--- config.mk ---
export PLATFORM = asap7
export DESIGN_NAME = crc_clk1_ctrl
export DESIGN_NICKNAME = d
export VERILOG_FILES = /design/src/rtl/crc_pkg.sv /design/src/rtl/crc_clk1_ctrl_sync.sv /design/src/rtl/crc_clk1_ctrl.sv
export SDC_FILE = /design/constraint.sdc
export NUM_CORES = 1
export LEC_CHECK = 0
export ABC_AREA = 1
export BUFFER_PORTS_ARGS = -buffer_cell BUFx2_ASAP7_75t_R
export CORE_AREA = 1 1 15 13.8
export CORNER = TC
export CTS_CLUSTER_SIZE = 25
export DETAILED_ROUTE_END_ITERATION = 10
export DIE_AREA = 0 0 16 14.8
export HOLD_SLACK_MARGIN = 2.0
export PLACE_DENSITY = 0.91
export SLEW_MARGIN = 10
export SYNTH_ARGS = -nofsm -noshare
export SYNTH_HDL_FRONTEND = slang
export SYNTH_SLANG_ARGS = --single-unit
--- constraint.sdc ---
# times in ps, capacitances in fF
create_clock -name clk_1 -period 910 [get_ports clk_1]
set_input_delay 45.5 -clock clk_1 [delete_from_list [all_inputs] [get_ports clk_1]]
set_output_delay 45.5 -clock clk_1 [all_outputs]
set_load 2 [all_outputs]
--- src/rtl/crc_pkg.sv ---
// Shared definitions for the dual-clock CRC engine: widths, field encodings,
// FSM encoding and the per-polynomial iteration counts of the clk_2 compute block.
package crc_pkg;

    localparam int MSG_W = 60;

    localparam logic CRC_SEL_CRC8 = 1'b0;
    localparam logic CRC_SEL_CRC5 = 1'b1;

    localparam logic MODE_GEN = 1'b0;
    localparam logic MODE_CHK = 1'b1;

    localparam int CRC5_ITERS = 28;
    localparam int CRC8_ITERS = 26;

    typedef enum logic [0:0] {
        ST_IDLE     = 1'b0,
        ST_WAIT_ACK = 1'b1
    } ctrl_state_e;

    // A check-mode result is all ones on mismatch, so its LSB is the failure flag.
    function automatic logic chk_fail_f(input logic mode, input logic result_lsb);
        return (mode == MODE_CHK) & result_lsb;
    endfunction

endpackage

--- src/rtl/crc_clk1_ctrl_sync.sv ---
// Level synchroniser for an asynchronous toggle; depth set by STAGES (>= 2).
module cdc_sync2 #(
    parameter int STAGES = 2
) (
    input  logic clk,
    input  logic rst_n,
    input  logic srst,
    input  logic d,
    output logic q
);

    logic [STAGES-1:0] sync_r;

    // Shift the asynchronous level through the flop chain.
    always_ff @(posedge clk or negedge rst_n) begin
        if (!rst_n) begin
            sync_r <= {STAGES{1'b0}};
        end else if (srst) begin
            sync_r <= {STAGES{1'b0}};
        end else begin
            sync_r <= {sync_r[STAGES-2:0], d};
        end
    end

    assign q = sync_r[STAGES-1];

endmodule

--- src/rtl/crc_clk1_ctrl.sv ---
// clk_1 front end of the dual-clock CRC engine: accepts one job at a time,
// launches it with a toggle request and returns the clk_2 result as a strobe.
module crc_clk1_ctrl
    import crc_pkg::*;
#(
    parameter int MSG_W       = crc_pkg::MSG_W,
    parameter int SYNC_STAGES = 2
) (
    input  logic             clk_1,
    input  logic             rst,
    input  logic             in_valid,
    input  logic [MSG_W-1:0] in_message,
    input  logic             in_CRC,
    input  logic             in_mode,
    output logic             in_ready,
    output logic [MSG_W-1:0] clk1_message,
    output logic             clk1_CRC,
    output logic             clk1_mode,
    output logic             clk1_flag,
    input  logic [MSG_W-1:0] clk2_out,
    input  logic             clk2_flag,
    output logic             out_valid,
    output logic [MSG_W-1:0] out_data,
    output logic             out_chk_fail,
    output logic             drop_pulse
);

    ctrl_state_e state_r;
    ctrl_state_e state_nxt_s;
    logic        rst_n_s;
    logic        ack_lvl_s;
    logic        accept_s;
    logic        done_s;
    logic        drop_s;

    assign rst_n_s = ~rst;

    cdc_sync2 #(
        .STAGES (SYNC_STAGES)
    ) u_ack_sync (
        .clk   (clk_1),
        .rst_n (rst_n_s),
        .srst  (1'b0),
        .d     (clk2_flag),
        .q     (ack_lvl_s)
    );

    // Next-state and event decode; completion is a level-parity match, not an edge.
    always_comb begin
        state_nxt_s = state_r;
        accept_s    = 1'b0;
        done_s      = 1'b0;
        drop_s      = 1'b0;
        case (state_r)
            ST_IDLE: begin
                if (in_valid) begin
                    accept_s    = 1'b1;
                    state_nxt_s = ST_WAIT_ACK;
                end else begin
                    state_nxt_s = ST_IDLE;
                end
            end
            ST_WAIT_ACK: begin
                if (ack_lvl_s == clk1_flag) begin
                    done_s      = 1'b1;
                    state_nxt_s = ST_IDLE;
                end else begin
                    state_nxt_s = ST_WAIT_ACK;
                end
                if (in_valid) begin
                    drop_s = 1'b1;
                end else begin
                    drop_s = 1'b0;
                end
            end
            default: begin
                state_nxt_s = ST_IDLE;
            end
        endcase
    end

    assign in_ready = (state_r == ST_IDLE);

    // FSM state register.
    always_ff @(posedge clk_1 or posedge rst) begin
        if (rst) begin
            state_r <= ST_IDLE;
        end else begin
            state_r <= state_nxt_s;
        end
    end

    // Job registers and request toggle; held untouched until the next accept.
    always_ff @(posedge clk_1 or posedge rst) begin
        if (rst) begin
            clk1_message <= {MSG_W{1'b0}};
            clk1_CRC     <= 1'b0;
            clk1_mode    <= 1'b0;
            clk1_flag    <= 1'b0;
        end else if (accept_s) begin
            clk1_message <= in_message;
            clk1_CRC     <= in_CRC;
            clk1_mode    <= in_mode;
            clk1_flag    <= ~clk1_flag;
        end
    end

    // Result capture and one-cycle strobes.
    always_ff @(posedge clk_1 or posedge rst) begin
        if (rst) begin
            out_valid    <= 1'b0;
            out_data     <= {MSG_W{1'b0}};
            out_chk_fail <= 1'b0;
            drop_pulse   <= 1'b0;
        end else begin
            out_valid  <= done_s;
            drop_pulse <= drop_s;
            if (done_s) begin
                out_data     <= clk2_out;
                out_chk_fail <= chk_fail_f(clk1_mode, clk2_out[0]);
            end
        end
    end

endmodule

* Word-level counts from Yosys, hierarchy flattened *
Cells that the tools add are included.
Widths: inputs -> output; s select.

storage, ports and cells
  output and inout port bits = 127
  input port bits = 126
  word-level logic and storage cells = 21
  bits in registers = 129

cells by class
  bitwise operators = 3
  mux-type cells = 7
  equality and inequality tests = 1

operators by type and width
  cell         count
  $mux 1       6
  $not 1->1    2
  $pmux 1 s2   1
  $and 1x1->1  1
  $eq 1x1->1   1

* Depth between registers and ports, before layout *
Gate-level depths: netlist of the first run.

  word-level depth = 3
  gate-level depth with buffers = 5
  depth with buffers taken out = 4

* Modules after synthesis *
From an unflattened synthesis of the first run, not the netlist that was laid out.

second synthesis, totals
  cells, all modules = 627
  area total of the unflattened synthesis = 98.109 um^2

by module, submodules not included
  module         area each (um^2)  seq. area each (um^2)  times used  cells each
  crc_clk1_ctrl  96.913            48.143                 1           620
  cdc_sync2      1.196             0.758                  1           7

* Worst setup path before layout of the first run *
No wires, ideal clock.

  path kind = reg-to-reg
  from = register state_r
  to = register out_data[10]
  period minus slack after synthesis = 216.1 ps
  stages on the path, launching flop included = 6
  library setup time = 21.6 ps
  buffers on the path = 3
  arrival = 194.5 ps
  slack = 693.9 ps
  cell sequence = DFFASRHQNx1 > BUFx6f > BUFx3 > BUFx2 > OAI21x1 > NAND2x2

on the way
  word-level cells in the longest chain between the ends = 1

RTL lines
  what                    RTL line              RTL
  start, declared         crc_clk1_ctrl.sv:28   ctrl_state_e state_r;
  start signal, assigned  crc_clk1_ctrl.sv:89   state_r <= state_nxt_s;
  $mux 1                  crc_clk1_ctrl.sv:54   case (state_r)
  end signal, assigned    crc_clk1_ctrl.sv:112  out_data <= {MSG_W{1'b0}};
  end signal, assigned    crc_clk1_ctrl.sv:119  out_data <= clk2_out;
  end, declared           crc_clk1_ctrl.sv:23   output logic [MSG_W-1:0] out_data,

No other way between the ends.
A chain may end at the register's enable or synchronous reset.

* Final worst setup path of the first run *
  from = register clk1_flag
  to = register out_data[8]

on the way
  word-level cells in the longest chain between the ends = 3

RTL lines
  what                    RTL line              RTL
  start, declared         crc_clk1_ctrl.sv:19   output logic clk1_flag,
  start signal, assigned  crc_clk1_ctrl.sv:104  clk1_flag <= ~clk1_flag;
  $eq 1x1->1              crc_clk1_ctrl.sv:64   if (ack_lvl_s == clk1_flag) begin
  $mux 1                  crc_clk1_ctrl.sv:64
  $mux 1                  crc_clk1_ctrl.sv:54

No other way between the ends.

==> flow_metrics.tcl, run 1 <==
set metrics [dict create \
    root_buffer "BUFx4" \
    start_util_pct 54.6 \
    yosys_warnings 1 \
    start_kind "register" \
    fp.dieH_microns 14.8 \
    num_rows 47 \
    r2r-start "clk1_flag$_DFFE_PP0P_" \
    setup_viol 0 \
    postCtsResizedCells 0 \
    viasPerCell 6.34 \
    slowest_stage "BUFx3" \
    clock-skew-final_ps 4.53 \
    tritoncts "done" \
    worstSetupPathType "reg -> reg" \
    cp.arrival_ps 413 \
    hpwlAfterDp_microns 1500 \
    grt_use_total_pct 12.1 \
    status "complete, no violations" \
    cap_violations 0 \
    synth_seq_cells 129 \
    first_pass_iters 4 \
    slew_headroom_pct 16.8 \
    grt_pass1_wl_microns 3660 \
    hold_viol_final 0 \
    grt_pass1_vias 7419 \
    vias 7693 \
    fillCellCount 740 \
    drt_wl_total_microns 2370 \
    ios 253 \
    cts_buffers 17 \
    synthCells 620 \
    reg2reg_depth 4 \
    overflow 0 \
    clk_pin_slew_ps 16 \
    place_inst 1053 \
    wl_per_cell_microns 1.96 \
    rsz0062_at_grt "no" \
    worstMarginPinSlew_ps 266 \
    area_delta_synth_final_pct 39.7 \
    netlist_area_sq_um 96.5 \
    htree_levels 4 \
    maxSlewViolCount 0 \
    clock_sinks 129 \
    place_congestion 0.578 \
    final_antenna_net_count 0 \
    setup_tns_ps 0 \
    layout.nets 1232 \
    die-area_sq_um 237 \
    drive_gt1_share_pct 43.2 \
    slowest_delay_ps 90 \
    hold_class "in -> async" \
    ys_seq_area_share_pct 50.7 \
    crit_chain "XOR2x2, BUFx3, OAI21x1, NAND2x2" \
    peakVddDrop_mv 2.40 \
    clk_latency_ps 81 \
    leakage_nw 87.7 \
    max_freq_ghz 2.83 \
    antenna_cells 0 \
    setup.worst_path.end "out_data[8]$_DFFE_PP0P_" \
    r2r-end "out_data[8]$_DFFE_PP0P_" \
    max-clock-path-buffers 2 \
    cts_hold_buf 125 \
    crit_fanout 46 \
    portBuffers 252 \
    core-area_sq_um 177 \
    p_per_area_mw_per_mm2 7910 \
    required_ps 970 \
    post-route-period-util_pct 38.8 \
    regToRegSetupSlack_ps 557 \
    grt_max_degree 128 \
    crit_start "clk1_flag$_DFFE_PP0P_" \
    postCtsSetupBuffers 0 \
    drt-initial-drc-count 225 \
    drc 0 \
    netlist-cell-type-count 18 \
    syn_area_per_cell_sq_um 0.156 \
    post-route-min-period_ps 353 \
    setup.worst_path.end_class "register" \
    die_w_microns 16 \
    stdcell_count 1213 \
]
flip-flops by register name, summed over array words and instances, names as in the netlist:
name               count
clk1_CRC               1
clk1_flag              1
clk1_message          60
clk1_mode              1
drop_pulse             1
out_chk_fail           1
out_data              60
out_valid              1
state_r                1
u_ack_sync.sync_r      2
critical path, delay by kind of cell (launching register included):
| family | cells | cell delay (ps) |
|---|---|---|
| buf+inv | 1 | 90 |
| xor+xnor | 1 | 80 |
| flops | 1 | 78 |
| compound gates | 1 | 35 |
| simple gates | 1 | 20 |
cell usage after synthesis, drive strengths merged:
cell type,count,area [sq um]
DFFASRHQN,129,48.9
XNOR2,1,0.175
OAI21,62,7.23
NAND2,62,8.92
BUF,46,4.32
AND3,62,5.42
TIEHI,1,0.0437
AND2,2,0.175
XOR2,2,0.321
INV,129,5.66
NOR2,1,0.0875
NAND3,61,9.78
AO21,62,5.42
cell usage in the layout, fill, tap and decap left out:
| master | Yosys | layout |
|---|---|---|
| BUFx2 | 24 | 379 |
| DFFASRHQNx1 | 129 | 129 |
| TIEHIx1 | 1 | 129 |
| INVx1 | 128 | 127 |
| AND3x1 | 62 | 62 |
| AO21x1 | 62 | 62 |
| OAI21x1 | 62 | 62 |
| NAND3x1 | 61 | 61 |
| NAND2x2 | 60 | 60 |
| BUFx10 | 0 | 19 |
| INVx3 | 0 | 4 |
| INVx4 | 0 | 3 |
| BUFx3 | 8 | 3 |
| XOR2x2 | 2 | 2 |
| AND2x2 | 2 | 2 |
| NAND2x1 | 2 | 2 |
| BUFx8 | 0 | 2 |
| INVx6 | 0 | 2 |
| INVx5 | 0 | 2 |
| BUFx6f | 8 | 2 |
| BUFx24 | 0 | 2 |
| NOR2x1 | 1 | 1 |
| XNOR2x1 | 1 | 1 |
| BUFx4 | 0 | 1 |
through the flow:
stage	power (mW)	instance area, sq um	setup slack, ps	hold slack [ps]	util, %
2_1_floorplan	0.751	102	517	35.1	-
3_3_place_gp	0.858	119	510	47.3	67.6
6_report	1.07	135	557	6.03	76.2
5_1_grt	1.10	135	548	4.32	76.2
4_1_cts	1.05	134	507	5.26	75.7
3_5_place_dp	0.867	119	510	47.2	67.6
routing by layer:
layer	wire length (microns)	share of wire, %	global-route usage, %
M7	0	0	0
M2	667	28	23.3
M3	1270	54	27.1
M4	248	10	3.93
M5	183	7.7	4.70
M6	0	0	0
area by class of cell:
cell class / instances / area [sq um] / area share (%)
Sequential cell: 129 / 48.9 / 36.3
Multi-Input combinational cell: 315 / 37.5 / 27.9
Timing Repair Buffer: 385 / 29.0 / 21.5
Inverter: 129 / 5.70 / 4.23
Tie cell: 129 / 5.64 / 4.19
Clock buffer: 23 / 4.40 / 3.27
Tap cell: 94 / 2.74 / 2.03
Clock inverter: 9 / 0.846 / 0.628
cells by family (layout without fill, tap and decap cells):
family / count (synthesis) / count (layout) / share of synthesized area [%]
simple gates: 188 / 188 / 25.3
other cells: 1 / 129 / 0.0453
xor+xnor: 3 / 3 / 0.514
buf+inv: 175 / 546 / 10.3
flops: 129 / 129 / 50.7
compound gates: 124 / 124 / 13.1
power by group:
group / internal, mW / switching (mW) / total [mW]
sequential: 0.289 / 0.0272 / 0.316
combinational: 0.219 / 0.355 / 0.574
clock: 0.104 / 0.0719 / 0.176
worst min-delay path by stage:
stage / start / endpoint / cells past startpoint
2_1_floorplan: clk2_flag / u_ack_sync.sync_r[0]$_DFF_PP0_ / 0
3_3_place_gp: u_ack_sync.sync_r[0]$_DFF_PP0_ / u_ack_sync.sync_r[1]$_DFF_PP0_ / 1
3_5_place_dp: u_ack_sync.sync_r[0]$_DFF_PP0_ / u_ack_sync.sync_r[1]$_DFF_PP0_ / 1
4_1_cts: rst / out_data[30]$_DFFE_PP0P_ / 2
5_1_grt: clk2_out[46] / out_data[46]$_DFFE_PP0P_ / 4
6_report: rst / out_data[27]$_DFFE_PP0P_ / 3
No activity file was read; power rests on OpenSTA's default activity.
==> inputs of run 2 (changes only) <==
--- a/config.mk
+++ b/config.mk
@@ -7,13 +7,13 @@
 export LEC_CHECK = 0
 export ABC_AREA = 1
 export BUFFER_PORTS_ARGS = -buffer_cell BUFx2_ASAP7_75t_R
-export CORE_AREA = 1 1 15 13.8
+export CORE_AREA = 1 1 16.3 14.9
 export CORNER = TC
 export CTS_CLUSTER_SIZE = 25
 export DETAILED_ROUTE_END_ITERATION = 10
-export DIE_AREA = 0 0 16 14.8
+export DIE_AREA = 0 0 17.3 15.9
 export HOLD_SLACK_MARGIN = 2.0
-export PLACE_DENSITY = 0.91
+export PLACE_DENSITY = 0.82
 export SLEW_MARGIN = 10
 export SYNTH_ARGS = -nofsm -noshare
 export SYNTH_HDL_FRONTEND = slang
==> constraint.sdc (replaced) <==
# times in ps, capacitances in fF
create_clock -name clk_1 -period 310 [get_ports clk_1]
set_input_delay 15.5 -clock clk_1 [delete_from_list [all_inputs] [get_ports clk_1]]
set_output_delay 15.5 -clock clk_1 [all_outputs]
set_load 2 [all_outputs]
==> flow_metrics.tcl, run 2 (synthesized netlist as in run 1, its figures left out) <==
set metrics [dict create \
    status "complete, no violations" \
    final_antenna_net_count 0 \
    largestRegisters "clk1_message x60, out_data x60, u_ack_sync.sync_r x2" \
    place_inst 1070 \
    area.sequential_sq_um 48.9 \
    crit_fanout 104 \
    clk_pin_slew_ps 15 \
    portBuffers 252 \
    fp.dieH_microns 15.9 \
    setup.worst_path.end_class "output pin" \
    hold_viol_final 0 \
    ios 253 \
    max-clock-path-buffers 2 \
    drt_wl_total_microns 2840 \
    postCtsSetupBuffers 0 \
    hpwlAfterDp_microns 1570 \
    worstMarginPinSlew_ps 250 \
    overflow 0 \
    setup_viol 0 \
    final_cell_mix "BUFx2 (630), DFFASRHQNx1 (129), TIEHIx1 (129)" \
    root_buffer "BUFx4" \
    antenna_cells 0 \
    area_delta_synth_final_pct 59.6 \
    worstSetupPathType "reg -> out" \
    setup.worst_path.end "in_ready" \
    slew_headroom_pct 21.8 \
    cap_violations 0 \
    place_congestion 0.546 \
    peakVddDrop_mv 7.27 \
    cp.arrival_ps 285 \
    p_per_area_mw_per_mm2 21200 \
    fillCellCount 890 \
    regToRegSetupSlack_ps 37 \
    crit_start "state_r$_DFF_PP0_" \
    num_rows 51 \
    setup_tns_ps 0 \
    htree_levels 4 \
    tritoncts "done" \
    die-area_sq_um 275 \
    die_w_microns 17.3 \
    grt_pass1_vias 7996 \
    clock-skew-final_ps 4.82 \
    drt-initial-drc-count 178 \
    drc 0 \
    drive_gt1_share_pct 53.8 \
    layout.nets 1491 \
    cts_buffers 17 \
    post-route-min-period_ps 301 \
    clk_latency_ps 83 \
    reg2reg_depth 4 \
    final_common_cell "BUFx2" \
    grt_use_total_pct 11.0 \
    hold_class "in -> reg" \
    leakage_nw 110 \
    grt_pass1_wl_microns 3880 \
    viasPerCell 6.07 \
    r2r-start "state_r$_DFF_PP0_" \
    core-area_sq_um 210 \
    wl_per_cell_microns 1.92 \
    grt_max_degree 105 \
    stdcell_count 1480 \
    multi_input_area_sq_um 37.5 \
    post-route-period-util_pct 96.9 \
    required_ps 295 \
    max_freq_ghz 3.33 \
    start_kind "register" \
    first_pass_iters 4 \
    maxSlewViolCount 0 \
    vias 8985 \
    start_util_pct 46.0 \
    r2r-end "clk1_message[38]$_DFFE_PP0P_" \
    clock_sinks 129 \
]
[run 2: per-stage QoR]
stage / util (%) / setup slack, ps / hold slack [ps] / power (mW) / cell area [sq um]
2_1_floorplan: - / 93.9 / 5.12 / 2.20 / 102
3_3_place_gp: 57.7 / 66.6 / 21.3 / 2.55 / 121
3_5_place_dp: 57.7 / 63.6 / 21.5 / 2.57 / 121
4_1_cts: 67.9 / 3.06 / -37.2 / 3.16 / 142
5_1_grt: 73.4 / -2.85 / 5.11 / 3.36 / 154
6_report: 73.4 / 9.46 / 7.36 / 3.26 / 154
[run 2: worst min-delay path by stage]
stage | startpoint | endpoint | slack (ps) | cells past startpoint
global route | in_valid | state_r$_DFF_PP0_ | 5 | 5
global placement | clk2_flag | u_ack_sync.sync_r[0]$_DFF_PP0_ | 21 | 1
floorplan | clk2_flag | u_ack_sync.sync_r[0]$_DFF_PP0_ | 5 | 0
finish | in_valid | state_r$_DFF_PP0_ | 7 | 5
CTS | in_message[48] | clk1_message[48]$_DFFE_PP0P_ | -37 | 3
detailed placement | clk2_flag | u_ack_sync.sync_r[0]$_DFF_PP0_ | 21 | 1
[run 2: what timing repair did]
item | CTS | global route
hold buffers | 222 | 156
hold endpoints to repair | 178 | 52
endpoints found under the setup margin | 0 | 1
resized for setup | 0 | 1
[run 2: per-layer routing]
metal	global-route usage [%]	part of all wire, %	vias to the layer above	wire [microns]
M5	5.47	9.1	0	257
M3	23.9	54	705	1550
M4	3.47	9.3	234	263
M6	0	0	0	0
M1	-	-	3301	-
M7	0	0	-	0
M2	21.0	27	4745	771
[run 2: critical path, cell delays in order, from the launching register on]
cell and delay [ps]:
DFFASRHQNx1 87, BUFx12f 53, BUFx2 41
[run 2: area by class of cell]
class / instances / share of cell area [%]
repair buffers: 644 / 31.0
well taps: 102 / 1.93
inverters: 129 / 3.71
multi-input cells: 315 / 24.4
tie cells: 129 / 3.67
flip-flops and latches: 129 / 31.8
clock inverters: 13 / 1.07
clock buffers: 19 / 2.43
[run 2: where the power goes]
group          leakage, nW  total (mW)  switching, mW  internal [mW]
clock network         7.06       0.503          0.231          0.272
registers             22.1       0.932         0.0852          0.846
logic                 80.4        1.82           1.09          0.731
total                  110        3.26           1.41           1.85
==> inputs of run 3 (changes only) <==
--- a/config.mk
+++ b/config.mk
@@ -14,6 +14,7 @@
 export DIE_AREA = 0 0 17.3 15.9
 export HOLD_SLACK_MARGIN = 2.0
 export PLACE_DENSITY = 0.82
+export RECOVER_POWER = 50
 export SLEW_MARGIN = 10
 export SYNTH_ARGS = -nofsm -noshare
 export SYNTH_HDL_FRONTEND = slang
==> constraint.sdc (replaced) <==
# times in ps, capacitances in fF
create_clock -name clk_1 -period 263 [get_ports clk_1]
set_input_delay 13.15 -clock clk_1 [delete_from_list [all_inputs] [get_ports clk_1]]
set_output_delay 13.15 -clock clk_1 [all_outputs]
set_load 2 [all_outputs]
==> flow_metrics.tcl, run 3 (synthesized netlist as in run 1, its figures left out) <==
set metrics [dict create \
    status "complete, no violations" \
    antenna_cells 0 \
    slowest_stage "DFFASRHQNx1" \
    drt-initial-drc-count 97 \
    wl_per_cell_microns 1.90 \
    overflow 0 \
    die_w_microns 17.3 \
    cts_buffers 17 \
    start_util_pct 46.0 \
    crit_family "buffers and inverters" \
    layout.nets 1500 \
    max_freq_ghz 3.94 \
    ios 253 \
    clock-skew-final_ps 5.25 \
    cap_violations 0 \
    rsz0062_at_grt "no" \
    place_inst 1077 \
    final_antenna_net_count 0 \
    portBuffers 252 \
    grt_use_total_pct 11.2 \
    p_per_area_mw_per_mm2 25100 \
    setup.worst_path.end_class "register" \
    stdcell_area_sq_um 155 \
    drive_gt1_share_pct 54.1 \
    htree_levels 4 \
    crit_fanout 12 \
    post-route-min-period_ps 254 \
    slew_headroom_pct 34.4 \
    holdWs_ps 6.26 \
    finalPower_mw 3.88 \
    crit_chain "BUFx3, INVx3, BUFx6f, NAND3x1, BUFx2, NAND2x2" \
    max-clock-path-buffers 2 \
    finalCoreUtilization_pct 73.8 \
    post-route-period-util_pct 96.4 \
    core-area_sq_um 210 \
    drt_wl_total_microns 2830 \
    hold_viol_final 0 \
    final_common_cell "BUFx2" \
    die-area_sq_um 275 \
    vias 9001 \
    num_rows 51 \
    grt_pass1_wl_microns 3950 \
    place_congestion 0.547 \
    start_kind "register" \
    drc 0 \
    grt_max_degree 72 \
    largestRegisters "clk1_message x60, out_data x60, u_ack_sync.sync_r x2" \
    clock_sinks 129 \
    stdcell_count 1489 \
    worstMarginPinSlew_ps 210 \
    cp.arrival_ps 315 \
    worstSetupPathType "reg -> reg" \
    area_delta_synth_final_pct 60.5 \
    viasPerCell 6.04 \
    clk_latency_ps 82 \
    slowest_delay_ps 73 \
    final_cell_mix "BUFx2 (635), DFFASRHQNx1 (129), TIEHIx1 (129)" \
    place_area_sq_um 122 \
    path_buf_inv 4 \
    setup_viol 0 \
    root_buffer "BUFx4" \
    hpwlAfterDp_microns 1640 \
    fp.dieH_microns 15.9 \
    peakVddDrop_mv 14.8 \
    hold_class "in -> reg" \
    clk_pin_slew_ps 17 \
    grt_pass1_vias 8186 \
    pre_cts_ws_ps 30.2 \
    required_ps 325 \
    tritoncts "done" \
    maxSlewViolCount 0 \
    leakage_nw 111 \
    setup_ws_ps 9.46 \
    first_pass_iters 3 \
    setup_tns_ps 0 \
]
## run 3: cell type report
type | count | area (sq um)
Tie cell | 129 | 5.64
Inverter | 129 | 5.67
Timing Repair Buffer | 653 | 49.0
Sequential cell | 129 | 48.9
Tap cell | 102 | 2.97
Fill cell | 888 | 54.9
Clock buffer | 19 | 3.65
Clock inverter | 13 | 1.49
Multi-Input combinational cell | 315 | 37.5
## run 3: final timing paths
check / cells past startpoint / end / slack (ps) / from
worst max-delay path: 6 / out_data[29]$_DFFE_PP0P_ / 9 / state_r$_DFF_PP0_
worst min-delay path: 6 / out_data[41]$_DFFE_PP0P_ / 6 / clk2_out[41]
worst max register to register: 6 / out_data[29]$_DFFE_PP0P_ / 9 / state_r$_DFF_PP0_
worst min register to register: 1 / u_ack_sync.sync_r[1]$_DFF_PP0_ / 44 / u_ack_sync.sync_r[0]$_DFF_PP0_
max in group asynchronous: 6 / clk1_message[2]$_DFFE_PP0P_ / 137 / rst
min in group asynchronous: 6 / out_data[20]$_DFFE_PP0P_ / 34 / rst
## run 3: routing by layer
layer	track usage [%]	wire [microns]	vias to the layer above
M7	0	0	-
M6	0	0	0
M2	21.0	796	4812
M5	5.04	213	0
M4	3.39	261	203
M1	-	-	3319
M3	25.1	1560	667
## run 3: worst min-delay path: cells and delay by family
kind / cells / cell delay, ps
buffers and inverters: 4 / 70
AND/OR/NAND/NOR: 2 / 21
## run 3: power breakdown
group	leakage [nW]	switching (mW)	internal, mW	total, mW
sequential	22.1	0.0967	0.998	1.09
clock	6.96	0.271	0.313	0.584
combinational	82.1	1.30	0.902	2.20
## run 3: timing repair
| action | in CTS | in global routing |
|---|---|---|
| endpoints found under the hold margin | 169 | 51 |
| cloned | 0 | 1 |
| pin swaps | 0 | 0 |
| endpoints found under the setup margin | 1 | 1 |
| gates resized for setup | 0 | 6 |
| setup buffers | 1 | 0 |
| hold buffers | 225 | 153 |
